`src/rtl/sap1_pkg.sv`:
```
// sap1_pkg: opcodes, control-word layout and T-state encodings for the SAP-1 controller
package sap1_pkg;
  localparam logic [3:0] OP_LDA = 4'h0;
  localparam logic [3:0] OP_ADD = 4'h1;
  localparam logic [3:0] OP_SUB = 4'h2;
  localparam logic [3:0] OP_OUT = 4'hE;
  localparam logic [3:0] OP_HLT = 4'hF;
  localparam int CW_W        = 12;
  localparam int CW_PC_INC   = 11;
  localparam int CW_PC_EN    = 10;
  localparam int CW_MAR_LOAD = 9;
  localparam int CW_RAM_EN   = 8;
  localparam int CW_IR_LOAD  = 7;
  localparam int CW_IR_EN    = 6;
  localparam int CW_A_LOAD   = 5;
  localparam int CW_A_EN     = 4;
  localparam int CW_B_LOAD   = 3;
  localparam int CW_ALU_SUB  = 2;
  localparam int CW_ALU_EN   = 1;
  localparam int CW_OUT_LOAD = 0;
  localparam logic [CW_W-1:0] C_PC_INC   = CW_W'(1) << CW_PC_INC;
  localparam logic [CW_W-1:0] C_PC_EN    = CW_W'(1) << CW_PC_EN;
  localparam logic [CW_W-1:0] C_MAR_LOAD = CW_W'(1) << CW_MAR_LOAD;
  localparam logic [CW_W-1:0] C_RAM_EN   = CW_W'(1) << CW_RAM_EN;
  localparam logic [CW_W-1:0] C_IR_LOAD  = CW_W'(1) << CW_IR_LOAD;
  localparam logic [CW_W-1:0] C_IR_EN    = CW_W'(1) << CW_IR_EN;
  localparam logic [CW_W-1:0] C_A_LOAD   = CW_W'(1) << CW_A_LOAD;
  localparam logic [CW_W-1:0] C_A_EN     = CW_W'(1) << CW_A_EN;
  localparam logic [CW_W-1:0] C_B_LOAD   = CW_W'(1) << CW_B_LOAD;
  localparam logic [CW_W-1:0] C_ALU_SUB  = CW_W'(1) << CW_ALU_SUB;
  localparam logic [CW_W-1:0] C_ALU_EN   = CW_W'(1) << CW_ALU_EN;
  localparam logic [CW_W-1:0] C_OUT_LOAD = CW_W'(1) << CW_OUT_LOAD;
  localparam logic [5:0] T1 = 6'b000001;
  localparam logic [5:0] T2 = 6'b000010;
  localparam logic [5:0] T3 = 6'b000100;
  localparam logic [5:0] T4 = 6'b001000;
  localparam logic [5:0] T5 = 6'b010000;
  localparam logic [5:0] T6 = 6'b100000;
  function automatic logic is_arith(input logic [3:0] op);
    return op == OP_ADD || op == OP_SUB;
  endfunction
endpackage

```
`src/rtl/ring_counter.sv`:
```
// ring_counter: six-state one-hot T-state ring, holds while hold is high
module ring_counter
  import sap1_pkg::*;
(
  input  logic       clk,
  input  logic       rst,
  input  logic       hold,
  output logic [5:0] t
);
  always_ff @(posedge clk) begin
    if (rst) t <= T1;
    else if (!hold) t <= {t[4:0], t[5]};
  end
endmodule

```
`src/rtl/sap_controller.sv`:
```
// sap_controller: SAP-1 sequencer decoding the control word from T-state and opcode
module sap_controller
  import sap1_pkg::*;
(
  input  logic       clk,
  input  logic       rst,
  input  logic [3:0] opcode,
  output logic [5:0] t_state,
  output logic       pc_inc,
  output logic       pc_en,
  output logic       mar_load,
  output logic       ram_en,
  output logic       ir_load,
  output logic       ir_en,
  output logic       a_load,
  output logic       a_en,
  output logic       b_load,
  output logic       alu_sub,
  output logic       alu_en,
  output logic       out_load,
  output logic       halt
);
  logic            hlt_t4;
  logic [CW_W-1:0] cw;
  assign hlt_t4 = t_state == T4 && opcode == OP_HLT;
  // the ring must not step past T4 on the very edge that sets halt
  ring_counter u_ring (
    .clk  (clk),
    .rst  (rst),
    .hold (halt | hlt_t4),
    .t    (t_state)
  );
  always_ff @(posedge clk) begin
    if (rst) halt <= 1'b0;
    else if (hlt_t4) halt <= 1'b1;
  end
  always_comb begin
    cw = '0;
    case (t_state)
      T1: cw = C_PC_EN | C_MAR_LOAD;
      T2: cw = C_PC_INC;
      T3: cw = C_RAM_EN | C_IR_LOAD;
      T4: cw = (opcode == OP_LDA || is_arith(opcode)) ? (C_IR_EN | C_MAR_LOAD) :
               opcode == OP_OUT ? (C_A_EN | C_OUT_LOAD) : '0;
      T5: cw = opcode == OP_LDA ? (C_RAM_EN | C_A_LOAD) :
               is_arith(opcode) ? (C_RAM_EN | C_B_LOAD) : '0;
      T6: cw = opcode == OP_ADD ? (C_ALU_EN | C_A_LOAD) :
               opcode == OP_SUB ? (C_ALU_EN | C_A_LOAD | C_ALU_SUB) : '0;
      default: cw = '0;
    endcase
    if (rst || halt) cw = '0;
  end
  assign pc_inc   = cw[CW_PC_INC];
  assign pc_en    = cw[CW_PC_EN];
  assign mar_load = cw[CW_MAR_LOAD];
  assign ram_en   = cw[CW_RAM_EN];
  assign ir_load  = cw[CW_IR_LOAD];
  assign ir_en    = cw[CW_IR_EN];
  assign a_load   = cw[CW_A_LOAD];
  assign a_en     = cw[CW_A_EN];
  assign b_load   = cw[CW_B_LOAD];
  assign alu_sub  = cw[CW_ALU_SUB];
  assign alu_en   = cw[CW_ALU_EN];
  assign out_load = cw[CW_OUT_LOAD];
endmodule

```
`config.mk`:
```
export PLATFORM = asap7
export DESIGN_NAME = sap_controller
export DESIGN_NICKNAME = d
export VERILOG_FILES = /design/src/rtl/sap1_pkg.sv /design/src/rtl/ring_counter.sv /design/src/rtl/sap_controller.sv
export SDC_FILE = /design/constraint.sdc
export NUM_CORES = 1
export LEC_CHECK = 0
export ABC_AREA = 1
export BUFFER_PORTS_ARGS = -buffer_cell BUFx2_ASAP7_75t_R
export CAP_MARGIN = 15
export CORE_MARGIN = 1
export CORE_UTILIZATION = 45
export CORNER = TC
export CTS_CLUSTER_DIAMETER = 40
export DETAILED_ROUTE_END_ITERATION = 16
export HOLD_SLACK_MARGIN = 8.0
export PLACE_DENSITY_LB_ADDON = 0.25
export SETUP_SLACK_MARGIN = 50.0
export SYNTH_ARGS = -nofsm -noshare
export SYNTH_HDL_FRONTEND = slang
export SYNTH_SLANG_ARGS = --single-unit
export TNS_END_PERCENT = 1
```
`constraint.sdc`:
```
# times in ps, capacitances in fF
create_clock -name clk -period 240 [get_ports clk]
set_input_delay 24 -clock clk [delete_from_list [all_inputs] [get_ports clk]]
set_output_delay 24 -clock clk [all_outputs]
set_load 3 [all_outputs]
```
# Yosys cells after proc, flatten, opt, wreduce, memory -nomap -nowiden
# Index checks and enable logic that the tools add are counted.
# totals
ff_bits	7
input_bits	6
elab_cells	26
# classes
eq_ne	10
muxes	8
n_bitwise	1
reduce_logical	5
# op_table
cell	count
case mux 12 bit (6 select lines)	1
2-to-1 mux 9 bit	2
2-to-1 mux 12 bit	1
2-to-1 mux 6 bit	2
2-to-1 mux 10 bit	1
== test 4 bit (second input constant)	2
== test 6 x 1 -> 1 bit (second input constant)	1
== test 6 x 2 -> 1 bit (second input constant)	1
== test 6 x 3 -> 1 bit (second input constant)	1
== test 6 x 4 -> 1 bit (second input constant)	1
== test 6 x 5 -> 1 bit (second input constant)	1
== test 6 bit (second input constant)	1
2-to-1 mux 5 bit	1
== test 4 x 1 -> 1 bit (second input constant)	1
== test 4 x 2 -> 1 bit (second input constant)	1
zero test 4 bit	1
logical OR 1 bit	3
logical AND 1 bit	1
OR 1 bit	1

# Logic depth before layout (Yosys ltp)
# Gate-level depths: netlist of the first run.
# logic_depth
ltp_word	6
mapped_depth	7

# Cells and area by module
# Synthesis of the first run repeated with hierarchy kept, for this count alone.
# hier_totals
hier_cells	89
area_unflattened_um2	10.658
# by_module_without_submodules
mod	n_inst	cells_per_inst	area_each_um2
sap_controller	1	57	5.861
ring_counter	1	32	4.797

# Least setup slack after synthesis of the first run
# Ideal clock, no wire load.
# synth_path
kind	reg-to-output
startpoint	register halt
endpoint	output out_load
arrival_ps	211.0
required_ps	216.0
setup_slack_ps	5.0
stages_incl_launch_ff	6
cell_sequence	DFFHQNx1 > INVx2 > NOR2x1 > AND3x1 > AND4x1 > BUFx2
# synth_via
elab_chain_cells	2
# synth_rtl
item	line	source
start: declaration	sap_controller.sv:21	output logic halt
start signal: assignment	sap_controller.sv:34	if (rst) halt <= 1'b0;
start signal: assignment	sap_controller.sv:35	else if (hlt_t4) halt <= 1'b1;
logical OR 1 bit	sap_controller.sv:51	if (rst || halt) cw = '0;
2-to-1 mux 12 bit	sap_controller.sv:51	
end: declaration	sap_controller.sv:20	output logic out_load,
# Every way passes these cells.

# Worst setup path after layout of the first run
# layout_path
startpoint	register halt
endpoint	output b_load
# layout_via
elab_chain_cells	2
# layout_rtl
item	line	source
logical OR 1 bit	sap_controller.sv:51	
2-to-1 mux 12 bit	sap_controller.sv:51	
end: declaration	sap_controller.sv:17	output logic b_load,
# Every way passes these cells.

==> results of run 1 <==
## final cells by class
| class | instances | area (um2) |
|---|---|---|
| multi-input cells | 56 | 5.72 |
| clock buffers | 4 | 0.292 |
| well taps | 30 | 0.875 |
| fillers | 112 | 5.26 |
| inverters | 15 | 0.802 |
| flip-flops and latches | 7 | 2.04 |
| repair buffers | 30 | 2.51 |
## synth_stat cells
library cell / instances / share of area (%)
NAND2x1: 14 / 14
INVx1: 10 / 5.1
NOR2x1: 10 / 10
DFFHQNx1: 7 / 24
AND2x2: 5 / 5.1
OAI21x1: 5 / 6.7
NOR2x2: 4 / 6.7
AND3x1: 3 / 3.0
INVx2: 3 / 2.0
OR4x1: 3 / 3.5
AND4x1: 2 / 2.4
AO21x1: 2 / 2.0
AOI21x1: 2 / 2.7
INVx3: 2 / 1.7
NAND2x2: 2 / 3.4
AND2x4: 1 / 1.7
BUFx2: 1 / 0.84
BUFx6f: 1 / 1.7
OAI22x1: 1 / 1.7
OR2x2: 1 / 1.0
OR3x1: 1 / 1.0
## placed cells by master, fill, tap and decap left out, types with 3 or more instances in the layout
cell / instances
BUFx3: 12
INVx1: 7
NOR2x1: 10
OR4x1: 3
OAI21x1: 5
INVx2: 6
NAND2x1: 13
NAND2x2: 3
NOR2x2: 4
DFFHQNx1: 7
AND2x2: 5
AND3x1: 3
BUFx2: 20
## metal layers
metal  wire, um  vias up
M1            -      311
M2           61      351
M3           87       36
M4            9       16
M5           11        0
M6            0        0
M7            0        -
## flip-flops by register name, indices dropped and copies added, names as in the netlist
signal	count
halt	1
u_ring.t	6
## what timing repair did
item / in CTS / in global routing
hold buffers: 1 / 0
pin swaps: 11 / 9
setup buffers: 2 / 1
hold endpoints to repair: 1 / 0
endpoints found under the setup margin: 21 / 23
gates resized for setup: 8 / 7
## logic make-up after synthesis
kind of cell | after synthesis
flops | 7
buf+inv | 17
compound gates | 10
simple gates | 46
## metrics by stage
step,area (um2),instances,util [%],setup slack (ps),hold slack (ps)
after global placement,11.3,134,64.3,12.7,46.0
after floorplan,8.75,80,-,11.7,18.7
after CTS,11.9,141,68.1,-22.3,10.8
after detailed placement,11.3,134,64.3,10.1,47.1
after global routing,12.2,142,69.9,-30.9,9.99
final,12.2,142,69.9,-20.1,11.0
## path summary, 6_finish.rpt
kind,startpoint,end,slack [ps],depth (start not counted)
max,halt,b_load,-20,7
min reg2reg,u_ring.t[2],u_ring.t[2],82,2
min,rst,u_ring.t[0],11,3
max reg2reg,u_ring.t[4],u_ring.t[5],13,6
## power breakdown
| group | internal [W] | switching, W | leakage, nW |
|---|---|---|---|
| clock | 0.0000167 | 0.0000134 | 0.273 |
| sequential | 0.0000357 | 0.00000150 | 1.56 |
| combinational | 0.00000868 | 0.0000135 | 10.7 |
## worst register-to-register path, delay by kind of cell (launching register included)
| family | cells | stage delay (ps) |
|---|---|---|
| AND/OR/NAND/NOR | 5 | 114 |
| flip-flops | 1 | 64 |
| AO/OA/AOI/OAI | 1 | 39 |
==> impl_metrics.env, run 1 <==
export IMPL_clock_latency_ps=39
export IMPL_max_slew_margin_pct=69.0
export IMPL_cts_tree="built"
export IMPL_cts_root_buf="BUFx2"
export IMPL_drt_total_wl_um=169
export IMPL_finalPower_w=0.0000896
export IMPL_finalCritPeriodShare_pct=108
export IMPL_p_leak_nw=12.6
export IMPL_finalCriticalPeriod_ps=260
export IMPL_tns_ps=-102
export IMPL_syn_cell_area_um2=8.66
export IMPL_startpoint_type="flop"
export IMPL_io_pins=25
export IMPL_worstMarginPinSlew_ps=99.3
export IMPL_fp_dieH_um=6.39
export IMPL_ys_types=21
export IMPL_critical_path_buf_inv_count=3
export IMPL_synth_comb_area_leader="simple AND/OR/NAND/NOR gates"
export IMPL_rsz0062_at_grt="true"
export IMPL_vias=714
export IMPL_synth_fp_nets=86
export IMPL_yosysSeqAreaShare_pct=23.6
export IMPL_groute_usage_overall_pct=5.45
export IMPL_skew_ps=2.41
export IMPL_synth_seq_cells=7
export IMPL_grt_remaining_overflow=0
export IMPL_initial_core_util_pct=49.5
export IMPL_vdd_drop_max_v=0.00176
export IMPL_clk_pin_slew_worst_paths_ps=16
export IMPL_fmax_mhz=3840
export IMPL_hpwl_um=140
export IMPL_drv_slew=0
export IMPL_worstSetupEndpointType="output pin"
export IMPL_grt_pass1_vias=702
export IMPL_slowest_delay_ps=67
export IMPL_drv_cap=0
export IMPL_setup_viol=9
export IMPL_ant_nets=0
export IMPL_antenna_cells=0
export IMPL_globalRoutem2Util_pct=9.97
export IMPL_powerDensity_nw_per_um2=7320
export IMPL_h_tree_depth=1
export IMPL_hp_class="in2reg"
export IMPL_place_gp_congestion=0.477
export IMPL_status="complete, but fails checks"
export IMPL_post_drt_wl_per_cell_um=1.19
export IMPL_fin_ws_ps=-20.1
export IMPL_finalHoldViolCount=0
export IMPL_grt_max_degree=13
export IMPL_first_iter_violations=7
export IMPL_path_class="reg2out"
export IMPL_crit_family="simple AND/OR/NAND/NOR gates"
export IMPL_viasPerCell=5.03
export IMPL_layout_nets=119
export IMPL_top_usage_layer="M3"
export IMPL_cts_sinks=7
export IMPL_required_ps=216
export IMPL_yosys_warnings=1
export IMPL_critical_path_most_common_cell="AND3x1"
export IMPL_grt_pass1_wl_um=277
export IMPL_worst_path_max_delay_cell="DFFHQNx1"
export IMPL_drc=0
export IMPL_violations="setup timing"
export IMPL_fp_dieW_um=6.39
export IMPL_cts_buffer_depth=2
export IMPL_fp_coreArea_um2=17.5
export IMPL_synth_compound_area_share_pct=13.1
export IMPL_grtUsagem4_pct=2.24
export IMPL_crit_arrival_ps=236
export IMPL_grtUsagem3_pct=10.6
export IMPL_num_rows=15
export IMPL_numPortBuffers=24
export IMPL_crit_fanout=4
export IMPL_yosys_area_share_simple_pct=52.0
export IMPL_drive_gt1_share_pct=50.9
export IMPL_synthCells=80
export IMPL_area_growth_syn_to_layout_pct=41.2
export IMPL_first_pass_iters=2
export IMPL_path_cells="INVx2 > NOR2x1 > AND3x1 > NAND2x1 > INVx1 > AND3x1 > BUFx3"
export IMPL_synth_xor_area_share_pct=0
export IMPL_synthAdderAreaFrac_pct=0
export IMPL_die_area_um2=40.8
export IMPL_syn_avg_cell_area_um2=0.108
export IMPL_numCtsBuffers=3
Note: power is estimated with default switching activity, not from simulation.
==> inputs of run 2 (changes only) <==
--- a/config.mk
+++ b/config.mk
@@ -8,8 +8,10 @@
 export ABC_AREA = 1
 export BUFFER_PORTS_ARGS = -buffer_cell BUFx2_ASAP7_75t_R
 export CAP_MARGIN = 15
+export CELL_PAD_IN_SITES_DETAIL_PLACEMENT = 0
+export CELL_PAD_IN_SITES_GLOBAL_PLACEMENT = 1
 export CORE_MARGIN = 1
-export CORE_UTILIZATION = 45
+export CORE_UTILIZATION = 36
 export CORNER = TC
 export CTS_CLUSTER_DIAMETER = 40
 export DETAILED_ROUTE_END_ITERATION = 16
==> impl_metrics.env, run 2 (synthesized netlist as in run 1, its figures left out) <==
export IMPL_status="complete, but fails checks"
export IMPL_violations="setup timing"
export IMPL_grt_max_degree=13
export IMPL_top_regs="u_ring.t x6, halt x1"
export IMPL_cts_root_buf="BUFx2"
export IMPL_tns_ps=-52.9
export IMPL_area_growth_syn_to_layout_pct=53.9
export IMPL_drv_cap=0
export IMPL_layout_nets=126
export IMPL_p_int_w=0.0000637
export IMPL_drc=0
export IMPL_num_rows=17
export IMPL_min_from="rst"
export IMPL_multiInputGateArea_um2=5.83
export IMPL_fp_dieH_um=6.90
export IMPL_first_iter_violations=6
export IMPL_fin_ws_ps=-8.14
export IMPL_cts_tree="built"
export IMPL_startpoint_type="flop"
export IMPL_dpl_cell_count=139
export IMPL_numPortBuffers=24
export IMPL_max_flop_register="u_ring.t"
export IMPL_sw_frac_of_total_pct=31.5
export IMPL_place_ws_ps=11.1
export IMPL_n_fill_cell=137
export IMPL_fp_coreArea_um2=22.3
export IMPL_path_class="reg2out"
export IMPL_post_route_util_pct=59.7
export IMPL_cts_buffer_depth=2
export IMPL_grt_pass1_wl_um=322
export IMPL_finalPower_w=0.0000930
export IMPL_path_cells="NAND2x1 > OR4x1 > OAI22x1 > BUFx3"
export IMPL_antenna_cells=0
export IMPL_grt_pass1_vias=793
export IMPL_ant_nets=0
export IMPL_io_pins=25
export IMPL_numCtsBuffers=3
export IMPL_r2r_start="u_ring.t[4]"
export IMPL_clock_latency_ps=38
export IMPL_die_area_um2=47.7
export IMPL_finalCritPeriodShare_pct=103
export IMPL_drv_slew=0
export IMPL_skew_ps=2.09
export IMPL_slowest_delay_ps=68
export IMPL_groute_usage_overall_pct=5.23
export IMPL_initial_core_util_pct=38.8
export IMPL_layout_common_cells="BUFx3 (20), BUFx2 (16), NAND2x1 (12), NOR2x1 (9), DFFHQNx1 (7)"
export IMPL_setup_viol=9
export IMPL_hp_class="in2reg"
export IMPL_crit_family="simple AND/OR/NAND/NOR gates"
export IMPL_grt_remaining_overflow=0
export IMPL_drt_total_wl_um=184
export IMPL_p_switching_w=0.0000293
export IMPL_finalCriticalPeriod_ps=248
export IMPL_powerDensity_nw_per_um2=6980
export IMPL_h_tree_depth=1
export IMPL_stdcell_count=153
export IMPL_first_pass_iters=2
export IMPL_drive_gt1_share_pct=56.3
export IMPL_post_drt_wl_per_cell_um=1.20
export IMPL_fmax_mhz=4030
export IMPL_register_area_um2=2.04
export IMPL_worst_path_max_delay_cell="DFFHQNx1"
export IMPL_layout_commonest_cell="BUFx3"
export IMPL_required_ps=216
export IMPL_crit_fanout=4
export IMPL_finalHoldViolCount=0
export IMPL_p_leak_nw=14.5
export IMPL_cts_sinks=7
export IMPL_vias=776
export IMPL_worstSetupEndpointType="output pin"
export IMPL_place_gp_congestion=0.476
export IMPL_rsz0062_at_grt="true"
export IMPL_clk_pin_slew_worst_paths_ps=16
export IMPL_p_clk_share_pct=32.4
export IMPL_vdd_drop_max_v=0.00187
export IMPL_hpwl_um=147
export IMPL_largest_reg_flops=6
export IMPL_worstMarginPinSlew_ps=104
export IMPL_crit_arrival_ps=224
export IMPL_crit_path_start="u_ring.t[2]"
export IMPL_p_comb_share_pct=27.7
export IMPL_critical_path_buf_inv_count=1
export IMPL_pwr_share_seq_pct=39.9
export IMPL_fp_dieW_um=6.90
export IMPL_viasPerCell=5.07
export IMPL_max_slew_margin_pct=67.5
-- run 2: worst paths after layout --
kind                 end  slack [ps]  depth (start not counted)
max               a_load          -8                          4
min          u_ring.t[0]          17                          3
max reg2reg  u_ring.t[5]          10                          6
min reg2reg  u_ring.t[3]          82                          3
-- run 2: through the flow --
stage / cell area (um2) / hold WS (ps)
global placement: 11.5 / 46.6
CTS: 12.9 / 14.6
finish: 13.3 / 16.8
detailed placement: 11.5 / 46.8
floorplan: 8.75 / 18.7
global route: 13.3 / 16.2
-- run 2: timing repair --
| action | in CTS | in global routing |
|---|---|---|
| hold endpoints to repair | 1 | 0 |
| setup buffers | 7 | 2 |
| gates resized for setup | 21 | 8 |
| pin swaps | 15 | 6 |
| setup endpoints to repair | 22 | 23 |
| hold buffers | 1 | 0 |
-- run 2: area by class of cell --
type                    count  area share [%]
clock buffers               4            2.19
inverters                  15            6.35
multi-input cells          56            43.8
flip-flops and latches      7            15.3
well taps                  34            7.44
repair buffers             37            24.9
-- run 2: power by group through the flow --
stage / sequential, W / combinational, W / clock, W
after global placement: 0.0000382 / 0.0000208 / 0
final: 0.0000371 / 0.0000258 / 0.0000302
after detailed placement: 0.0000382 / 0.0000208 / 0
after global routing: 0.0000371 / 0.0000270 / 0.0000323
after CTS: 0.0000371 / 0.0000250 / 0.0000301
after floorplan: 0.0000384 / 0.0000139 / 0
-- run 2: routing by layer --
layer / global-route usage [%] / up-vias / routed length, um
M7: 0 / - / 0
M6: 0 / 0 / 0
M5: 3.42 / 0 / 14
M4: 2.32 / 17 / 13
M3: 9.75 / 35 / 85
M2: 10.3 / 399 / 71
M1: - / 325 / -
-- run 2: tightest hold or removal path, stage by stage --
cell and delay, ps:
BUFx2 22, AOI21x1 12, NAND2x1 9
==> inputs of run 3 (changes only) <==
--- a/config.mk
+++ b/config.mk
@@ -11,7 +11,7 @@
 export CELL_PAD_IN_SITES_DETAIL_PLACEMENT = 0
 export CELL_PAD_IN_SITES_GLOBAL_PLACEMENT = 1
 export CORE_MARGIN = 1
-export CORE_UTILIZATION = 36
+export CORE_UTILIZATION = 39
 export CORNER = TC
 export CTS_CLUSTER_DIAMETER = 40
 export DETAILED_ROUTE_END_ITERATION = 16
@@ -20,5 +20,7 @@
 export SETUP_SLACK_MARGIN = 50.0
 export SYNTH_ARGS = -nofsm -noshare
 export SYNTH_HDL_FRONTEND = slang
+export SYNTH_HIERARCHICAL = 1
+export SYNTH_MINIMUM_KEEP_SIZE = 0
 export SYNTH_SLANG_ARGS = --single-unit
 export TNS_END_PERCENT = 1
==> constraint.sdc (replaced) <==
# times in ps, capacitances in fF
create_clock -name clk -period 240 [get_ports clk]
set_input_delay 24 -clock clk [delete_from_list [all_inputs] [get_ports clk]]
set_output_delay 24 -clock clk [all_outputs]
set_load 5 [all_outputs]
==> impl_metrics.env, run 3 <==
export IMPL_status="complete, but fails checks"
export IMPL_violations="setup timing"
export IMPL_first_iter_violations=3
export IMPL_groute_usage_overall_pct=5.45
export IMPL_drv_cap=0
export IMPL_finalInstanceArea_um2=16.6
export IMPL_numPortBuffers=24
export IMPL_ys_types=24
export IMPL_yosys_area_share_simple_pct=58.4
export IMPL_viasPerCell=4.71
export IMPL_area_growth_syn_to_layout_pct=55.4
export IMPL_synth_seq_cells=7
export IMPL_clk_pin_slew_worst_paths_ps=15
export IMPL_fmax_mhz=3940
export IMPL_drt_total_wl_um=194
export IMPL_dr_wl_m3_um=93
export IMPL_finalCritPeriodShare_pct=106
export IMPL_crit_path_start="u_ring/t[1]"
export IMPL_synth_ff_type="DFFHQNx1"
export IMPL_setup_viol=11
export IMPL_powerDensity_nw_per_um2=6150
export IMPL_layout_common_cells="BUFx3 (23), BUFx2 (13), NOR2x2 (12), NAND2x2 (10), BUFx6f (9)"
export IMPL_yosysSeqAreaShare_pct=19.2
export IMPL_post_drt_wl_per_cell_um=1.13
export IMPL_hp_class="in2reg"
export IMPL_slowest_delay_ps=60
export IMPL_p_comb_share_pct=34.6
export IMPL_r2r_start="u_ring/t[5]"
export IMPL_layout_commonest_cell="BUFx3"
export IMPL_drive_gt1_share_pct=70.7
export IMPL_synthCells=89
export IMPL_hold_depth=3
export IMPL_drv_slew=0
export IMPL_dpl_instance_area_um2=14.4
export IMPL_synth_most_common_cell="NAND2x1"
export IMPL_antenna_cells=0
export IMPL_vdd_drop_max_v=0.00473
export IMPL_first_pass_iters=2
export IMPL_synth_xor_area_share_pct=0
export IMPL_sw_frac_of_total_pct=34.2
export IMPL_clock_latency_ps=38
export IMPL_grt_remaining_overflow=0
export IMPL_largest_reg_flops=6
export IMPL_p_switching_w=0.0000349
export IMPL_wl_m4_um=15
export IMPL_cts_buffer_depth=2
export IMPL_synth_comb_area_leader="simple AND/OR/NAND/NOR gates"
export IMPL_synthTopCellsByArea="DFFHQNx1 (19%), NOR2x2 (12%), NAND2x1 (11%)"
export IMPL_max_flop_register="u_ring/t"
export IMPL_worstMarginPinSlew_ps=40.0
export IMPL_syn_cell_area_um2=10.7
export IMPL_synth_top_cell_area_share_pct=19.2
export IMPL_max_slew_margin_pct=87.5
export IMPL_place_gp_congestion=0.488
export IMPL_die_area_um2=52.2
export IMPL_synth_largest_area_cell="DFFHQNx1"
export IMPL_syn_avg_cell_area_um2=0.120
export IMPL_p_clk_share_pct=29.3
export IMPL_min_from="rst"
export IMPL_rr_worst_depth=10
export IMPL_rsz0062_at_grt="true"
export IMPL_top_regs="u_ring/t x6, halt x1"
export IMPL_skew_ps=2.32
export IMPL_pwr_share_seq_pct=36.1
export IMPL_tns_ps=-119
export IMPL_finalHoldViolCount=0
export IMPL_required_ps=216
export IMPL_crit_fanout=3
export IMPL_finalCriticalPeriod_ps=254
export IMPL_synth_common_cells="NAND2x1 (13), INVx1 (10), NOR2x1 (10)"
export IMPL_synthAdderAreaFrac_pct=0
export IMPL_synth_compound_area_share_pct=10.1
export IMPL_path_cells="INVx3 > NOR2x2 > BUFx3 > AND2x4 > NAND2x2 > OAI22x1 > BUFx3"
export IMPL_timing_hold_ws_ps=20.6
export IMPL_ys_async_sr_fraction_pct=0
export IMPL_fin_ws_ps=-13.6
export IMPL_cts_sinks=7
export IMPL_startpoint_type="flop"
export IMPL_yosys_warnings=33
export IMPL_finalPower_w=0.000102
export IMPL_crit_arrival_ps=230
export IMPL_fp_dieH_um=7.23
export IMPL_hpwl_um=167
export IMPL_layout_nets=140
export IMPL_numCtsBuffers=3
export IMPL_p_leak_nw=19.6
export IMPL_fp_coreArea_um2=26.6
export IMPL_grt_pass1_vias=852
export IMPL_h_tree_depth=1
export IMPL_cts_root_buf="BUFx2"
export IMPL_route_layer_m2_wl_um=74
export IMPL_worst_path_max_delay_cell="DFFHQNx1"
export IMPL_dpl_cell_count=161
export IMPL_worstSetupEndpointType="output pin"
export IMPL_num_rows=19
export IMPL_path_class="reg2out"
export IMPL_fp_dieW_um=7.23
export IMPL_critical_path_most_common_cell="BUFx3"
export IMPL_synth_fp_nets=95
export IMPL_stdcell_count=171
export IMPL_p_int_w=0.0000670
export IMPL_grt_pass1_wl_um=360
export IMPL_ant_nets=0
export IMPL_io_pins=25
export IMPL_drc=0
export IMPL_vias=806
export IMPL_cts_tree="built"
export IMPL_grt_max_degree=8
export IMPL_initial_core_util_pct=40.1
run 3: power groups by stage:
stage	Clock, W	Sequential (W)	Combinational (W)
floorplan	0	0.0000378	0.0000214
detailed placement	0	0.0000378	0.0000311
finish	0.0000299	0.0000368	0.0000353
global route	0.0000321	0.0000368	0.0000369
global placement	0	0.0000378	0.0000310
CTS	0.0000302	0.0000368	0.0000349
run 3: path summary, 6_finish.rpt:
kind	slack, ps	endpoint
worst min-delay path	21	u_ring/t[0]
worst max register to register	1	u_ring/t[2]
worst max-delay path	-14	ram_en
worst min register to register	75	u_ring/t[2]
run 3: repair_timing:
item / CTS / global route
setup endpoints to repair: 20 / 23
hold endpoints to repair: 0 / 1
hold buffers: 0 / 1
gates cloned: 0 / 0
gates resized for setup: 41 / 2
pin swaps: 16 / 5
setup buffers: 5 / 0
run 3: area by class of cell:
type | count | area, um2
sequential | 7 | 2.06
fill | 150 | 10.0
timing repair buffer | 42 | 4.10
tap | 38 | 1.11
multi-input combinational | 62 | 7.93
clock buffer | 4 | 0.292
inverter | 18 | 1.08
run 3: cell families after synthesis:
logic type / count (synthesis)
and+or+nand+nor: 53
AOI/OAI and AO/OA: 9
DFF: 7
buffers and inverters: 20
run 3: critical path, delay by kind of cell, from the launching register on:
kind	cells	cell delay, ps
AO/OA/AOI/OAI	1	13
buffers and inverters	3	62
flip-flops	1	60
AND/OR/NAND/NOR	3	55
run 3: metrics by stage:
step	util [%]	worst slack (ps)
after floorplan	-	-18.4
after global placement	54.3	0.234
after detailed placement	54.3	-4.80
after CTS	61.7	-15.3
after global routing	62.3	-22.5
final	62.3	-13.6
run 3: metal layers:
| metal | vias up | global-route usage [%] | share of wire (%) |
|---|---|---|---|
| M6 | 0 | 0 | 0 |
| M2 | 409 | 11.1 | 38 |
| M3 | 33 | 10.8 | 48 |
| M1 | 352 | - | - |
| M5 | 0 | 1.83 | 5.2 |
| M7 | - | 0 | 0 |
| M4 | 12 | 3.01 | 7.7 |
